**src/rtl/uart_frame_decoder.sv**
```systemverilog
// Framed byte-stream decoder: SOF, LEN, payload[LEN], CSUM; releases only checksum-verified payloads.
// Optional inter-byte timeout enabled by defining FRAME_TIMEOUT_EN.
module uart_frame_decoder #(
   parameter int unsigned      WIDTH          = 8,
   parameter logic [WIDTH-1:0] SOF            = 8'hA5,
   parameter int unsigned      MAX_LEN        = 16,
   parameter int unsigned      TIMEOUT_CYCLES = 1000
) (
   input  logic             clock,
   input  logic             resetn,
   input  logic [WIDTH-1:0] in_data,
   input  logic             in_valid,
   output logic             in_ready,
   output logic [WIDTH-1:0] out_data,
   output logic             out_valid,
   input  logic             out_ready,
   output logic             out_last,
   output logic             frame_ok,
   output logic             frame_err,
   output logic [1:0]       err_code,
   output logic             busy
);

   localparam int unsigned      PW        = $clog2(MAX_LEN + 1);
   localparam int unsigned      AW        = (MAX_LEN > 1) ? $clog2(MAX_LEN) : 1;
   localparam logic [WIDTH-1:0] MAX_LEN_W = WIDTH'(MAX_LEN);

   if (MAX_LEN < 1 || PW > WIDTH || TIMEOUT_CYCLES < 2) begin : g_bad_params
      $error("uart_frame_decoder: unsupported parameter combination");
   end

   typedef enum logic [2:0] {S_HUNT, S_LEN, S_BODY, S_CHECK, S_DRAIN} state_t;
   typedef enum logic [1:0] {ERR_NONE, ERR_LEN, ERR_CSUM, ERR_TIMEOUT} err_t;

   state_t           state_q, state_n;
   err_t             code_q, code_n;
   logic             ok_q, ok_n, err_q, err_n;
   logic [PW-1:0]    len_q, wr_q, rd_q;
   logic [PW-1:0]    len_last;
   logic [WIDTH-1:0] sum_q, csum_total;
   logic [WIDTH-1:0] payload_mem [MAX_LEN];
   logic             accept, drain_xfer, timeout_hit;

   assign in_ready   = (state_q != S_DRAIN);
   assign out_valid  = (state_q == S_DRAIN);
   assign busy       = (state_q != S_HUNT);
   assign accept     = in_valid && in_ready;
   assign len_last   = len_q - PW'(1);
   assign csum_total = sum_q + in_data;
   assign out_data   = out_valid ? payload_mem[rd_q[AW-1:0]] : '0;
   assign out_last   = out_valid && (rd_q == len_last);
   assign drain_xfer = out_valid && out_ready;
   assign frame_ok   = ok_q;
   assign frame_err  = err_q;
   assign err_code   = code_q;

`ifdef FRAME_TIMEOUT_EN
   localparam int unsigned TW = $clog2(TIMEOUT_CYCLES + 1);
   logic [TW-1:0] idle_q;
   logic          in_frame;

   // Counts idle clocks only while a frame is being assembled; any accepted byte restarts it.
   assign in_frame    = (state_q == S_LEN) || (state_q == S_BODY) || (state_q == S_CHECK);
   assign timeout_hit = in_frame && !accept && (idle_q == TW'(TIMEOUT_CYCLES - 1));

   always_ff @(posedge clock or negedge resetn) begin
      if (!resetn)                idle_q <= '0;
      else if (accept || !in_frame) idle_q <= '0;
      else                        idle_q <= idle_q + TW'(1);
   end
`else
   assign timeout_hit = 1'b0;
`endif

   always_comb begin
      state_n = state_q;
      ok_n    = 1'b0;
      err_n   = 1'b0;
      code_n  = ERR_NONE;
      case (state_q)
         S_HUNT:  if (accept && in_data == SOF) state_n = S_LEN;
         S_LEN:
            if (accept) begin
               if (in_data > MAX_LEN_W) begin
                  err_n   = 1'b1;
                  code_n  = ERR_LEN;
                  state_n = S_HUNT;
               end else if (in_data == '0) begin
                  state_n = S_CHECK;
               end else begin
                  state_n = S_BODY;
               end
            end
         S_BODY:  if (accept && wr_q == len_last) state_n = S_CHECK;
         S_CHECK:
            if (accept) begin
               if (csum_total == '0) begin
                  ok_n    = 1'b1;
                  state_n = (len_q == '0) ? S_HUNT : S_DRAIN;
               end else begin
                  err_n   = 1'b1;
                  code_n  = ERR_CSUM;
                  state_n = S_HUNT;
               end
            end
         S_DRAIN: if (drain_xfer && out_last) state_n = S_HUNT;
         default: state_n = S_HUNT;
      endcase
      if (timeout_hit) begin
         err_n   = 1'b1;
         code_n  = ERR_TIMEOUT;
         state_n = S_HUNT;
      end
   end

   always_ff @(posedge clock or negedge resetn) begin
      if (!resetn) begin
         state_q <= S_HUNT;
         ok_q    <= 1'b0;
         err_q   <= 1'b0;
         code_q  <= ERR_NONE;
         len_q   <= '0;
         wr_q    <= '0;
         rd_q    <= '0;
         sum_q   <= '0;
      end else begin
         state_q <= state_n;
         ok_q    <= ok_n;
         err_q   <= err_n;
         code_q  <= code_n;
         case (state_q)
            S_LEN:
               if (accept) begin
                  len_q <= in_data[PW-1:0];
                  sum_q <= in_data;
                  wr_q  <= '0;
               end
            S_BODY:
               if (accept) begin
                  sum_q <= csum_total;
                  wr_q  <= wr_q + PW'(1);
               end
            S_CHECK: if (accept) rd_q <= '0;
            S_DRAIN: if (drain_xfer) rd_q <= rd_q + PW'(1);
            default: ;
         endcase
      end
   end

   // Payload storage is deliberately not reset; only checksum-verified data is ever read out.
   always_ff @(posedge clock) begin
      if (state_q == S_BODY && accept) payload_mem[wr_q[AW-1:0]] <= in_data;
   end

endmodule

```
**config.mk**
```make
export PLATFORM = asap7
export DESIGN_NAME = uart_frame_decoder
export DESIGN_NICKNAME = d
export VERILOG_FILES = /design/src/rtl/uart_frame_decoder.sv
export SDC_FILE = /design/constraint.sdc
export NUM_CORES = 1
export LEC_CHECK = 0
export ABC_AREA = 1
export BUFFER_PORTS_ARGS = -buffer_cell BUFx3_ASAP7_75t_R
export CORE_UTILIZATION = 63
export CORNER = BC
export CTS_CLUSTER_DIAMETER = 15
export DETAILED_ROUTE_END_ITERATION = 16
export GPL_TIMING_DRIVEN = 0
export PLACE_DENSITY = 0.83
export RECOVER_POWER = 100
export SYNTH_ARGS = -nofsm -noshare
export SYNTH_HDL_FRONTEND = slang
export SYNTH_SLANG_ARGS = --single-unit
```
**constraint.sdc**
```tcl
# times in ps, capacitances in fF
create_clock -name clock -period 280 [get_ports clock]
set_input_delay 28 -clock clock [delete_from_list [all_inputs] [get_ports clock]]
set_output_delay 28 -clock clock [all_outputs]
set_load 3 [all_outputs]
```
**asap7_excerpts/config.mk**
```make
# Some lines of asap7/config.mk
# The design's config.mk overrides what is set with ?=.
export DONT_USE_CELLS          = *x1p*_ASAP7* *xp*_ASAP7*
export DONT_USE_CELLS          += SDF* ICG*
export MIN_ROUTING_LAYER       ?= M2
export MIN_CLK_ROUTING_LAYER   ?= M4
export MAX_ROUTING_LAYER       ?= M7
```
**asap7_excerpts/tech.lef**
```lef
# Some lines of asap7/lef/asap7_tech_1x_201209.lef
LAYER M2
  TYPE ROUTING ;
  DIRECTION HORIZONTAL ;
  WIDTH 0.018 ;
  PITCH 0.045 0.036 ;
END M2
LAYER M3
  TYPE ROUTING ;
  DIRECTION VERTICAL ;
  PITCH 0.036 ;
  WIDTH 0.018 ;
END M3
LAYER M4
  TYPE ROUTING ;
  DIRECTION HORIZONTAL ;
  PITCH 0.048 ;
  WIDTH 0.024 ;
END M4
LAYER M5
  TYPE ROUTING ;
  DIRECTION VERTICAL ;
  PITCH 0.048 ;
  WIDTH 0.024 ;
END M5
LAYER M6
  TYPE ROUTING ;
  DIRECTION HORIZONTAL ;
  PITCH 0.064 ;
  WIDTH 0.032 ;
END M6
LAYER M7
  TYPE ROUTING ;
  DIRECTION VERTICAL ;
  PITCH 0.064 ;
  WIDTH 0.032 ;
  TYPE ROUTING ;
  DIRECTION VERTICAL ;
END M7
# Some lines of asap7/lef/asap7sc7p5t_28_R_1x_220121a.lef
SITE asap7sc7p5t
  CLASS CORE ;
  SIZE 0.054 BY 0.270 ;
END asap7sc7p5t
```
**asap7_excerpts/setRC.tcl**
```tcl
# Some lines of asap7/setRC.tcl
# Resistance in kohm and capacitance in fF, per um of wire. Final timing uses extracted values instead.
set_layer_rc -layer M2 -resistance 4.62311E-02 -capacitance 1.84542E-01
set_layer_rc -layer M3 -resistance 3.63251E-02 -capacitance 1.53955E-01
set_layer_rc -layer M4 -resistance 2.03083E-02 -capacitance 1.89434E-01
set_layer_rc -layer M5 -resistance 1.93005E-02 -capacitance 1.71593E-01
set_layer_rc -layer M6 -resistance 1.18619E-02 -capacitance 1.76146E-01
set_layer_rc -layer M7 -resistance 1.25311E-02 -capacitance 1.47030E-01
set_wire_rc -signal -resistance 3.23151E-02 -capacitance 1.73323E-01
set_wire_rc -clock -resistance 5.13971E-02 -capacitance 1.44549E-01
```
**asap7_excerpts/cells.lib**
```liberty
/* An excerpt, not the whole library; the values are those that the flow read. It holds, for a
   selection of cell families, the type with the most total area after synthesis of run 1. It also
   covers part of the worst setup path after synthesis of run 1. Delay tables are given for some
   arcs of that path. Where several tables fit an arc's edges, the slowest sets its delay; tables
   that set no delay on this path are left out. Further tables are examples, with their first few
   index points only. All files have the units and conditions of the first. Other cells, attributes
   and tables are omitted. */
/* asap7/lib/NLDM/asap7sc7p5t_AO_RVT_FF_nldm_211120.lib.gz */
library (asap7sc7p5t_AO_RVT_FF_nldm_211120) {
  delay_model : table_lookup;
  capacitive_load_unit (1,ff);
  leakage_power_unit : "1pW";
  time_unit : "1ps";
  voltage_unit : "1V";
  nom_temperature : 0;
  nom_voltage : 0.77;
  operating_conditions (PVT_0P77V_0C) {
    process : 1;
    temperature : 0;
    voltage : 0.77;
  }
  lu_table_template (delay_template_7x7_x1) {
    variable_1 : input_net_transition;
    variable_2 : total_output_net_capacitance;
  }
  cell (AO21x1_ASAP7_75t_R) {
    area : 0.08748;
    leakage_power () {
      value : 82.0151;
    }
    pin (Y) {
      direction : output;
      function : "(A1 * A2) + (B)";
    }
    pin (A1) {
      direction : input;
      capacitance : 0.620008;
    }
    pin (A2) {
      direction : input;
      capacitance : 0.634173;
    }
    pin (B) {
      direction : input;
      capacitance : 0.634463;
    }
  }
  cell (AO221x1_ASAP7_75t_R) {
    area : 0.1458;
    pin (Y) {
      direction : output;
      function : "(A1 * A2) + (B1 * B2) + (C)";
      timing () {
        related_pin : "A1";
        timing_sense : positive_unate;
        timing_type : combinational;
        when : "(A2 * B1 * !B2 * !C)";
        cell_fall (delay_template_7x7_x1) {
          index_1 ("5, 10, 20, 40, 80, 160, 320");
          index_2 ("0.72, 1.44, 2.88, 5.76, 11.52, 23.04, 46.08");
          values ( \
            "20.4788, 23.0244, 27.2727, 34.6531, 48.3225, 75.0447, 128.288", \
            "21.4212, 23.9677, 28.2232, 35.5968, 49.2816, 75.9996, 129.246", \
            "23.1006, 25.6388, 29.881, 37.2551, 50.9354, 77.6515, 130.896", \
            "25.6872, 28.3311, 32.6689, 40.157, 53.8463, 80.5806, 133.823", \
            "29.5851, 32.3188, 36.7748, 44.3935, 58.2224, 85.0602, 138.314", \
            "35.1794, 38.1258, 42.8662, 50.5991, 64.5869, 91.4633, 144.833", \
            "42.7044, 45.9902, 51.3269, 59.5445, 73.8832, 100.913, 154.297" \
          );
        }
      }
    }
    pin (A1) {
      direction : input;
      capacitance : 0.524398;
    }
    pin (A2) {
      direction : input;
      capacitance : 0.490212;
    }
    pin (B1) {
      direction : input;
      capacitance : 0.570435;
    }
    pin (B2) {
      direction : input;
      capacitance : 0.537586;
    }
    pin (C) {
      direction : input;
      capacitance : 0.534412;
    }
  }
}
/* asap7/lib/NLDM/asap7sc7p5t_OA_RVT_FF_nldm_211120.lib.gz */
library (asap7sc7p5t_OA_RVT_FF_nldm_211120) {
  cell (OA21x2_ASAP7_75t_R) {
    area : 0.10206;
    leakage_power () {
      value : 118.393;
    }
    pin (Y) {
      direction : output;
      function : "(A1 * B) + (A2 * B)";
    }
    pin (A1) {
      direction : input;
      capacitance : 0.618357;
    }
    pin (A2) {
      direction : input;
      capacitance : 0.64849;
    }
    pin (B) {
      direction : input;
      capacitance : 0.636321;
    }
  }
}
/* asap7/lib/NLDM/asap7sc7p5t_SIMPLE_RVT_FF_nldm_211120.lib.gz */
library (asap7sc7p5t_SIMPLE_RVT_FF_nldm_250407) {
  cell (NAND2x1_ASAP7_75t_R) {
    area : 0.08748;
    cell_leakage_power : 73.0228;
    leakage_power () {
      value : 73.0228;
    }
    pin (Y) {
      direction : output;
      function : "(!A) + (!B)";
    }
    pin (A) {
      direction : input;
      capacitance : 1.07898;
    }
    pin (B) {
      direction : input;
      capacitance : 1.08055;
    }
  }
  cell (NOR2x1_ASAP7_75t_R) {
    area : 0.08748;
    cell_leakage_power : 45.8729;
    leakage_power () {
      value : 45.8729;
    }
    pin (Y) {
      direction : output;
      function : "(!A * !B)";
    }
    pin (A) {
      direction : input;
      capacitance : 1.08944;
    }
    pin (B) {
      direction : input;
      capacitance : 1.10419;
    }
  }
}
/* asap7/lib/NLDM/asap7sc7p5t_SEQ_RVT_FF_nldm_220123.lib */
library (asap7sc7p5t_SEQ_RVT_FF_nldm_220123) {
  lu_table_template (delay_template_7x7) {
    variable_1 : input_net_transition;
    variable_2 : total_output_net_capacitance;
  }
  power_lut_template (passive_power_template_7x1) {
    variable_1 : input_transition_time;
  }
  cell (DFFASRHQNx1_ASAP7_75t_R) {
    area : 0.37908;
    pin (QN) {
      direction : output;
      function : "IQN";
      timing () {
        related_pin : "CLK";
        timing_sense : non_unate;
        timing_type : rising_edge;
        cell_rise (delay_template_7x7) {
          index_1 ("5, 10, 20, 40, 80, 160, 320");
          index_2 ("0.72, 1.44, 2.88, 5.76, 11.52, 23.04, 46.08");
          values ( \
            "36.9439, 40.4758, 46.3054, 55.9834, 72.4464, 103.23, 163.707", \
            "38.459, 42.001, 47.8334, 57.5094, 74.0094, 104.727, 165.441", \
            "41.1668, 44.7092, 50.5411, 60.2201, 76.7139, 107.432, 168.159", \
            "45.1073, 48.6359, 54.4694, 64.1477, 80.6348, 111.372, 172.001", \
            "50.24, 53.786, 59.6159, 69.2883, 85.7843, 116.456, 177.253", \
            "56.9003, 60.432, 66.263, 75.9417, 92.3965, 123.158, 183.723", \
            "64.9872, 68.507, 74.3301, 83.9773, 100.474, 131.281, 191.669" \
          );
        }
      }
    }
    pin (CLK) {
      direction : input;
      capacitance : 0.503152;
    }
    pin (D) {
      direction : input;
      capacitance : 0.623429;
    }
    pin (RESETN) {
      direction : input;
      capacitance : 0.802909;
    }
    pin (SETN) {
      direction : input;
      capacitance : 1.16446;
    }
    ff (IQN,IQNN) {
      clear : "!SETN";
      clocked_on : "CLK";
      next_state : "!D";
      preset : "!RESETN";
    }
  }
  cell (DFFHQNx1_ASAP7_75t_R) {
    area : 0.2916;
    leakage_power () {
      value : 150.698;
    }
    pin (QN) {
      direction : output;
      function : "IQN";
    }
    pin (CLK) {
      direction : input;
      capacitance : 0.52201;
      internal_power () {
        when : "(!D * !QN)";
        fall_power (passive_power_template_7x1) {
          index_1 ("5, 10, 20");
          values ( \
            "0.729938, 0.724046, 0.718802" \
          );
        }
      }
    }
    pin (D) {
      direction : input;
      capacitance : 0.62135;
    }
    ff (IQN,IQNN) {
      clocked_on : "CLK";
      next_state : "!D";
    }
  }
}
```
Word-level counts from Yosys, hierarchy flattened. Memories as Yosys holds them, arrays and structs flattened. Cells that the tools add are included. Widths: inputs -> output; s select.

Muxes and demuxes: 34. Divide/modulo/power cells: 0. Shift operators: 0. Bitwise logic cells: 0. Equality and inequality tests: 15. Multiply operators: 0. Order comparisons: 1. Reduce and logical (&&, ||, !) cells: 18. Add/subtract/negate cells: 4.

Operators by type and width (count): $mux 8 (3); $mux 3 (7); $pmux 5 s2 (2); $logic_not 8->1 (2); $pmux 8 s2 (1); $mux 5 (3); $pmux 3 s5 (1); $mux 1 (12); $add 5x1->5 const B (2); $eq 5x5->1 (2); $ne 2x2->1 const B (5); $add 8x8->8 (1); $eq 8x8->1 const B (1); $gt 8x5->1 const B (1); $logic_and 1x1->1 (7); $eq 3x2->1 const B (2); $mux 2 (3); $reduce_and 3->1 (2); $logic_not 5->1 (1); $reduce_and 5->1 (1); $sub 5x1->5 const B (1); $ne 2x1->1 const B (2); $pmux 2 s2 (1); $reduce_bool 2->1 (2); 7 further kinds (7).

Logic and storage cells: 81. Bits in writable memories: 128. Memories kept: 1. ROM bits: 0. Bits in latches: 0. Output and inout port bits: 16. Register bits: 30. Bits of input ports: 12.

Memories: payload_mem (depth 16, bits a word 8, rd ports 1, clocked after memory_dff 0, write ports 1, line 41) `logic [WIDTH-1:0] payload_mem [MAX_LEN];`.

Longest topological paths before layout. Gate-level depths: netlist of run 1.

Depth in word-level cells: 6. Depth in mapped cells: 12. Gate-level depth less buffers: 11.

Worst setup path after synthesis of run 1. No wires, ideal clock.

Path kind: reg-to-output. Start: reg rd_q[1]. End: out out_data[3]. Path buffers: 2. Path slack: 55.2 ps. Cell stages (with the launch flop): 8. Data required time: 252.0 ps. Data arrival time: 196.8 ps. Cells stage by stage: DFFASRHQNx1 INVx1 BUFx2 BUFx2 AO21x1 AO21x1 AO221x1 AOI21x1.

Cells in the longest elaborated chain, start to end: 2.

RTL lines: start: declaration (line 38) `logic [PW-1:0] len_q, wr_q, rd_q;`; start signal: assignment (line 144) `S_DRAIN: if (drain_xfer) rd_q <= rd_q + PW'(1);`; $mem_v2 16x8; $mux 8 (line 50) `assign out_data = out_valid ? payload_mem[rd_q[AW-1:0]] : '0;`; end: declaration (line 14) `output logic [WIDTH-1:0] out_data,`.

No other way between the ends.

Worst setup path after layout of run 1.
Start: reg rd_q[0]. End: out out_data[4].

Same word-level chain as after synthesis.

Cells and area after synthesis of run 1, for the excerpt's cell types.
Instances and area: DFFHQNx1 (count 128, total area 37.325 sq um); OA21x2 (count 157, total area 16.023 sq um); NAND2x1 (count 168, total area 14.697 sq um); DFFASRHQNx1 (count 30, total area 11.372 sq um); AO21x1 (count 104, total area 9.098 sq um); NOR2x1 (count 84, total area 7.348 sq um); AO221x1 (count 12, total area 1.750 sq um); types not in the excerpt (33) (count 311, total area 32.236 sq um); all cells (count 994, total area 129.849 sq um).

Cell delays on the worst setup path before layout of run 1. No wires, ideal clock.

Path kind: reg-to-output. Clock arrival at the launching flip-flop: 0.0 ps.

Arc by arc: DFFASRHQNx1 (timing arc CLK to QN, transitions rise to rise, slew at the input 0.0 ps, fanout 6, load 5.02 fF, arc delay 52.0 ps); INVx1 (timing arc A to Y, transitions rise to fall, slew at the input 39.6 ps, fanout 6, load 4.54 fF, arc delay 23.5 ps); BUFx2 (timing arc A to Y, transitions fall to fall, slew at the input 30.1 ps, fanout 10, load 6.29 fF, arc delay 27.3 ps); BUFx2 (timing arc A to Y, transitions fall to fall, slew at the input 19.0 ps, fanout 10, load 6.33 fF, arc delay 24.6 ps); AO21x1 (timing arc B to Y, transitions fall to fall, slew at the input 18.8 ps, fanout 1, load 0.63 fF, arc delay 17.7 ps); AO21x1 (timing arc B to Y, transitions fall to fall, slew at the input 7.1 ps, fanout 1, load 0.52 fF, arc delay 14.9 ps); AO221x1 (timing arc A1 to Y, transitions fall to fall, slew at the input 6.5 ps, fanout 1, load 1.09 fF, arc delay 22.1 ps); AOI21x1 (timing arc A2 to Y, transitions fall to rise, slew at the input 10.8 ps, fanout 1, load 3.00 fF, arc delay 14.9 ps).

Data arrival time: 196.8 ps. Data required time: 252.0 ps. Path slack: 55.2 ps.

==> results of run 1 <==
==> sequential cells by signal (all words and copies together) (netlist names) <==
signal and count:
len_q 5, state_q 3, wr_q 5, payload_mem 128, sum_q 8, frame_ok 1
rd_q 5, frame_err 1, err_code 2
==> per-layer routing <==
metal	global-route usage, %	up-vias	part of all wire [%]
M1	-	3452	-
M2	33.9	5032	38
M3	24.9	662	46
M4	2.95	48	15
M5	1.93	0	1.3
M6	0	0	0
M7	0	-	0
==> logic make-up (layout without fill, tap and decap cells) <==
group	count (synthesis)	after routing	synth area share, %
XOR/XNOR	27	27	3.33
AO/OA/AOI/OAI	353	353	28.1
buffers and inverters	143	228	8.03
adder cells (fa/ha/maj)	1	1	0.157
AND/OR/NAND/NOR	311	311	22.9
flip-flops	158	158	37.5
other	1	30	0.0337
==> stage by stage <==
stage	util (%)	std cells	power (mW)
2_1_floorplan	-	1023	2.32
3_3_place_gp	67.8	1150	2.47
3_5_place_dp	67.8	1150	2.48
4_1_cts	71.9	1203	3.29
5_1_grt	71.0	1212	3.36
6_report	71.0	1212	3.27
==> tightest hold or removal path, stage by stage <==
cell and delay, ps:
BUFx2 10, BUFx2 11, BUFx2 43
==> layout make-up <==
class,instances,area (um^2)
Inverter,76,3.62
Buffer,67,6.18
Fill cell,1071,58.2
Tap cell,104,3.03
Clock buffer,21,4.05
Clock inverter,10,1.57
Tie cell,30,1.31
Multi-Input combinational cell,692,69.5
Sequential cell,158,48.7
Timing Repair Buffer,54,4.71
==> cell usage in the layout, fill, tap and decap left out, types with 8 or more instances in the layout <==
| master | instances |
|---|---|
| AND2x2 | 8 |
| AND3x1 | 17 |
| AO21x1 | 104 |
| AO221x1 | 12 |
| AOI21x1 | 21 |
| BUFx10 | 16 |
| BUFx2 | 62 |
| BUFx3 | 40 |
| BUFx6f | 15 |
| DFFASRHQNx1 | 30 |
| DFFHQNx1 | 128 |
| INVx1 | 67 |
| NAND2x1 | 180 |
| NOR2x1 | 84 |
| OA21x2 | 157 |
| OAI21x1 | 42 |
| TIEHIx1 | 30 |
| XOR2x2 | 21 |
==> what timing repair did <==
| action | in CTS | in global routing |
|---|---|---|
| endpoints found under the setup margin | 9 | 9 |
| setup buffers | 12 | 5 |
| pin swaps | 4 | 5 |
| hold endpoints to repair | 52 | 6 |
| hold buffers | 8 | 4 |
| cloned | 2 | 0 |
| gates resized for setup | 33 | 9 |
==> power breakdown <==
group	switching [mW]	leakage, nW	internal (mW)
clock	0.361	4.55	0.428
combinational	0.785	72.9	0.693
sequential	0.0594	19.6	0.949
total	1.20	97.1	2.07
==> synth_stat cells (16+ instances only) <==
| cell | n |
|---|---|
| OAI21x1 | 42 |
| DFFHQNx1 | 128 |
| AO21x1 | 104 |
| NAND2x1 | 168 |
| OA21x2 | 157 |
| BUFx6f | 19 |
| NOR2x1 | 84 |
| BUFx2 | 34 |
| INVx1 | 68 |
| XOR2x2 | 21 |
| AOI21x1 | 21 |
| NAND2x2 | 16 |
| DFFASRHQNx1 | 30 |
==> path summary, 6_finish.rpt <==
path | slack [ps] | end
worst max-delay path | -9 | out_data[4]
worst min-delay path | -0.1 | err_code[0]$_DFF_PN0_
worst max register to register | -7 | payload_mem[12][1]$_DFFE_PP_
worst min register to register | 41 | sum_q[7]$_DFFE_PN0P_
max in group asynchronous | 250 | wr_q[3]$_DFFE_PN0P_
min in group clock | 1 | state_q[0]$_DFFE_PN0P_
==> impl_metrics.ini, run 1 <==
[outcome]
status = complete, but fails checks
violations = hold timing, setup timing

[floorplanning]
initial_core_util_pct = 64.6
die_area_um2 = 268
core-area_um2 = 201
die_h_um = 16.4
rows = 52
fp.dieW_um = 16.4
io_pins = 28

[sta]
timing.fmax_ghz = 3.46
hold_viol = 1
finalSetupViolCount = 37
whs_ps = -0.115
setup-tns-final_ps = -174
worst_slack_ps = -8.87
fin_crit_ps = 289
clock_skew_ps = 4.71
finalCritPeriodShare_pct = 103
rsz0062_at_grt = yes
tightest_slew_ps = 107
drv_slew = 0
slew_headroom_pct = 66.6

[cells_and_area]
nets = 1109
final_cell_area_um2 = 143
n_antenna_cell = 0
area_growth_pct = 9.88
drive_above_1_share_pct = 33.5

[detailed_routing]
wl_m2_um = 1080
drt_iter0_markers = 181
wl_per_cell_um = 2.32
via_per_inst = 7.59
wirelength_um = 2810
drc_errors = 0
final_antenna_net_count = 0
vias = 9194
wl_m4_um = 412
m3_length_um = 1280
first_pass_iters = 4

[setup_path]
endpoint_kind = output port
critPathMostFrequentCell = AO21x1
cp_top_family = compound AO/OA/AOI/OAI gates
slowest_stage = DFFASRHQNx1
cp-start-kind = flip-flop
crit_cells = 10
required_ps = 252
worstSetupStartpoint = rd_q[0]$_DFFE_PN0P_
crit_path_max_incr_delay_ps = 42
rr_worst_depth = 8
critPathBufInv = 4
cp.arrival_ps = 261
worstPathCellList = BUFx6f -> BUFx3 -> BUFx6f -> AO21x1 -> AO21x1 -> OA21x2 -> OA21x2 -> AO21x1 -> AOI21x1 -> BUFx3
path_class = flip-flop to output port
crit_fanout = 6
r2r_start = state_q[2]$_DFFE_PN0P_

[global_routing]
grt_max_degree = 31
grt.total_usage_pct = 13.0
grt_pass1_vias = 8069
grt_overflow = 0
grt_first_pass_wirelength_um = 4320

[logic_synthesis]
synthTopCellsByArea = DFFHQNx1 29%, OA21x2 12%, NAND2x1 11%
synth.avg_cell_area_um2 = 0.131
synthFlopType = DFFHQNx1
synth_warnings = 1
synth_top_area_share_pct = 28.7
synth.yosys.seq_area_share_pct = 37.5
ys_seq_elements = 158
synth_area_um2 = 130
syn_inst = 994
synthArstFlopShare_pct = 19.0
yosys.area.top_type = DFFHQNx1
synth_cell_types = 40

[cts]
clock-sinks = 158
htree_num_levels = 4
numCtsBuffers = 17
clkTransAtPathRegs_ps = 13
cts_tree = done
cts_buffer_depth = 2
clk_latency_ps = 64
root_buffer = BUFx4

[placed_design]
dpl_cell_area_um2 = 136
post-place-ws_ps = 11.8
hpwl_um = 2000
portBuffers = 23
gp_congestion = 0.588

[pwr]
ir_worst_vdd_uv = 6520
p_leak_nw = 97.1
p_per_area_mw_per_mm2 = 23000

[worst_hold_path]
hp-class = input pin to asynchronous set/reset pin

[run]
maxCapViolations = 0
Note: power is estimated with default switching activity, not from simulation.
==> inputs of run 2 (changes only) <==
--- a/config.mk
+++ b/config.mk
@@ -5,14 +5,13 @@
 export SDC_FILE = /design/constraint.sdc
 export NUM_CORES = 1
 export LEC_CHECK = 0
-export ABC_AREA = 1
 export BUFFER_PORTS_ARGS = -buffer_cell BUFx3_ASAP7_75t_R
-export CORE_UTILIZATION = 63
+export CORE_UTILIZATION = 62
 export CORNER = BC
 export CTS_CLUSTER_DIAMETER = 15
 export DETAILED_ROUTE_END_ITERATION = 16
 export GPL_TIMING_DRIVEN = 0
-export PLACE_DENSITY = 0.83
+export PLACE_DENSITY = 0.79
 export RECOVER_POWER = 100
 export SYNTH_ARGS = -nofsm -noshare
 export SYNTH_HDL_FRONTEND = slang
==> impl_metrics.ini, run 2 <==
[floorplanning]
io_pins = 28
die_area_um2 = 253
fp.dieW_um = 15.9
rows = 51
core-area_um2 = 191
die_h_um = 15.9
initial_core_util_pct = 62.9

[sta]
clock_skew_ps = 5.27
finalSetupViolCount = 9
worst_slack_ps = -27.3
hold_viol = 2
rsz0062_at_grt = yes
whs_ps = -5.16
fin_crit_ps = 307
tightest_slew_ps = 119
slew_headroom_pct = 62.9
finalCritPeriodShare_pct = 110
drv_slew = 0
timing.fmax_ghz = 3.25

[cells_and_area]
drive_above_1_share_pct = 32.9
final_cell_mix = 200 x AO21x1, 136 x NOR2x1, 128 x DFFHQNx1
area_growth_pct = 13.4
finish.utilization_pct = 71.3
largest_register_ffs = 128
n_antenna_cell = 0
layout_commonest_cell = AO21x1
final_cell_count_no_fill = 1163
n_fill_cell = 1015
nets = 1061

[placed_design]
place_inst = 1108
portBuffers = 26
gp_congestion = 0.571
hpwl_um = 1770

[detailed_routing]
drc_errors = 0
first_pass_iters = 4
wirelength_um = 2560
vias = 8588
wl_per_cell_um = 2.20
final_antenna_net_count = 0
via_per_inst = 7.38
drt_iter0_markers = 245

[logic_synthesis]
syn_inst = 951
yosys.area.top_type = DFFHQNx1
synth.most_common_cell = AO21x1
synthArstFlopShare_pct = 19.0
synth_cell_types = 38
yosys-top-cells-count = 200 x AO21x1, 136 x NOR2x1, 128 x DFFHQNx1
synth_top_area_share_pct = 31.1
synthFlopType = DFFHQNx1
ys_seq_elements = 158
synth.yosys.seq_area_share_pct = 40.5
synth_area_um2 = 120
synthTopCellsByArea = DFFHQNx1 31%, AO21x1 15%, NOR2x1 9.9%
synth_warnings = 1
synth.avg_cell_area_um2 = 0.126

[worst_hold_path]
hp-class = input pin to asynchronous set/reset pin

[setup_path]
r2r_start = sum_q[0]$_DFFE_PN0P_
required_ps = 252
worstSetupStartpoint = rd_q[0]$_DFFE_PN0P_
cp.arrival_ps = 279
endpoint_kind = output port
path_class = flip-flop to output port
cp-start-kind = flip-flop
crit_fanout = 5

[cts]
clock-sinks = 158
clkTransAtPathRegs_ps = 14
clk_latency_ps = 64
root_buffer = BUFx4
cts_tree = done
htree_num_levels = 4
numCtsBuffers = 17
cts_buffer_depth = 2

[pwr]
ir_worst_vdd_uv = 7510
p_leak_nw = 93.5
p_per_area_mw_per_mm2 = 23100

[global_routing]
grt.total_usage_pct = 12.7
grt_max_degree = 31
grt_pass1_vias = 7661
grt_first_pass_wirelength_um = 3960
grt_overflow = 0

[outcome]
violations = hold timing, setup timing
status = complete, but fails checks

[run]
maxCapViolations = 0
==> run 2: cell families after synthesis <==
logic type,synth area share (%)
AO/OA/AOI/OAI,24.3
XOR/XNOR,4.00
adder cells (fa/ha/maj),0.497
buffers and inverters,7.29
flip-flops,40.5
other,0.0364
AND/OR/NAND/NOR,23.4
==> run 2: report_power, final <==
part,total [mW],switching [mW],internal (mW)
sequential,1.14,0.105,1.04
combinational,1.10,0.466,0.635
clock,0.905,0.379,0.525
total,3.15,0.951,2.20
==> run 2: area by class of cell <==
cell class	instances	area, um^2	area share (%)
multi-input cells	649	62.5	45.9
flip-flops and latches	158	48.7	35.7
plain buffers	78	6.78	4.97
clock buffers	23	4.94	3.63
repair buffers	49	4.51	3.31
well taps	102	2.97	2.18
inverters	65	2.95	2.16
clock inverters	9	1.59	1.17
tie cells	30	1.31	0.963
==> run 2: layer usage <==
| layer | global-route usage (%) | wire length (um) | vias up |
|---|---|---|---|
| M6 | 0 | 0 | 0 |
| M7 | 0 | 0 | - |
| M1 | - | - | 3337 |
| M5 | 2.56 | 40 | 0 |
| M2 | 30.2 | 948 | 4652 |
| M4 | 2.43 | 275 | 50 |
| M3 | 26.6 | 1290 | 549 |
==> run 2: worst paths after layout <==
check / end / slack, ps / cells after the start
setup / recovery: out_data[7] / -27 / 11
hold / removal: sum_q[5]$_DFFE_PN0P_ / -5 / 3
setup reg to reg: frame_err$_DFF_PN0_ / 3 / 10
hold reg to reg: payload_mem[8][0]$_DFFE_PP_ / 48 / 2
max in group asynchronous: frame_ok$_DFF_PN0_ / 248 / 3
min in group clock: sum_q[2]$_DFFE_PN0P_ / 2 / 4
==> run 2: what timing repair did <==
item | in CTS | in global routing
hold buffers | 7 | 1
setup buffers | 7 | 4
resized for setup | 47 | 7
hold endpoints to repair | 45 | 1
setup endpoints to repair | 13 | 13
gates cloned | 4 | 0
pin swaps | 4 | 8
==> run 2: worst max-delay path, cell delays in order, from the launching register on <==
cell and delay, ps:
DFFASRHQNx1 47, BUFx6f 19, BUFx12f 14, BUFx6f 12, AND2x2 13, AO21x1 18, OA21x2 18, OA21x2 13
OR3x1 21, INVx1 7, OA21x2 17, BUFx6f 13
==> run 2: metrics by stage <==
step | worst slack (ps) | setup TNS, ps | cell area (um^2) | total power, mW
after floorplan | 1.08 | 0 | 121 | 2.13
after detailed placement | -38.2 | -144 | 127 | 2.24
final | -27.3 | -205 | 136 | 3.15
after global routing | -32.6 | -285 | 136 | 3.22
after global placement | -36.1 | -137 | 127 | 2.23
after CTS | -24.8 | -186 | 136 | 3.13
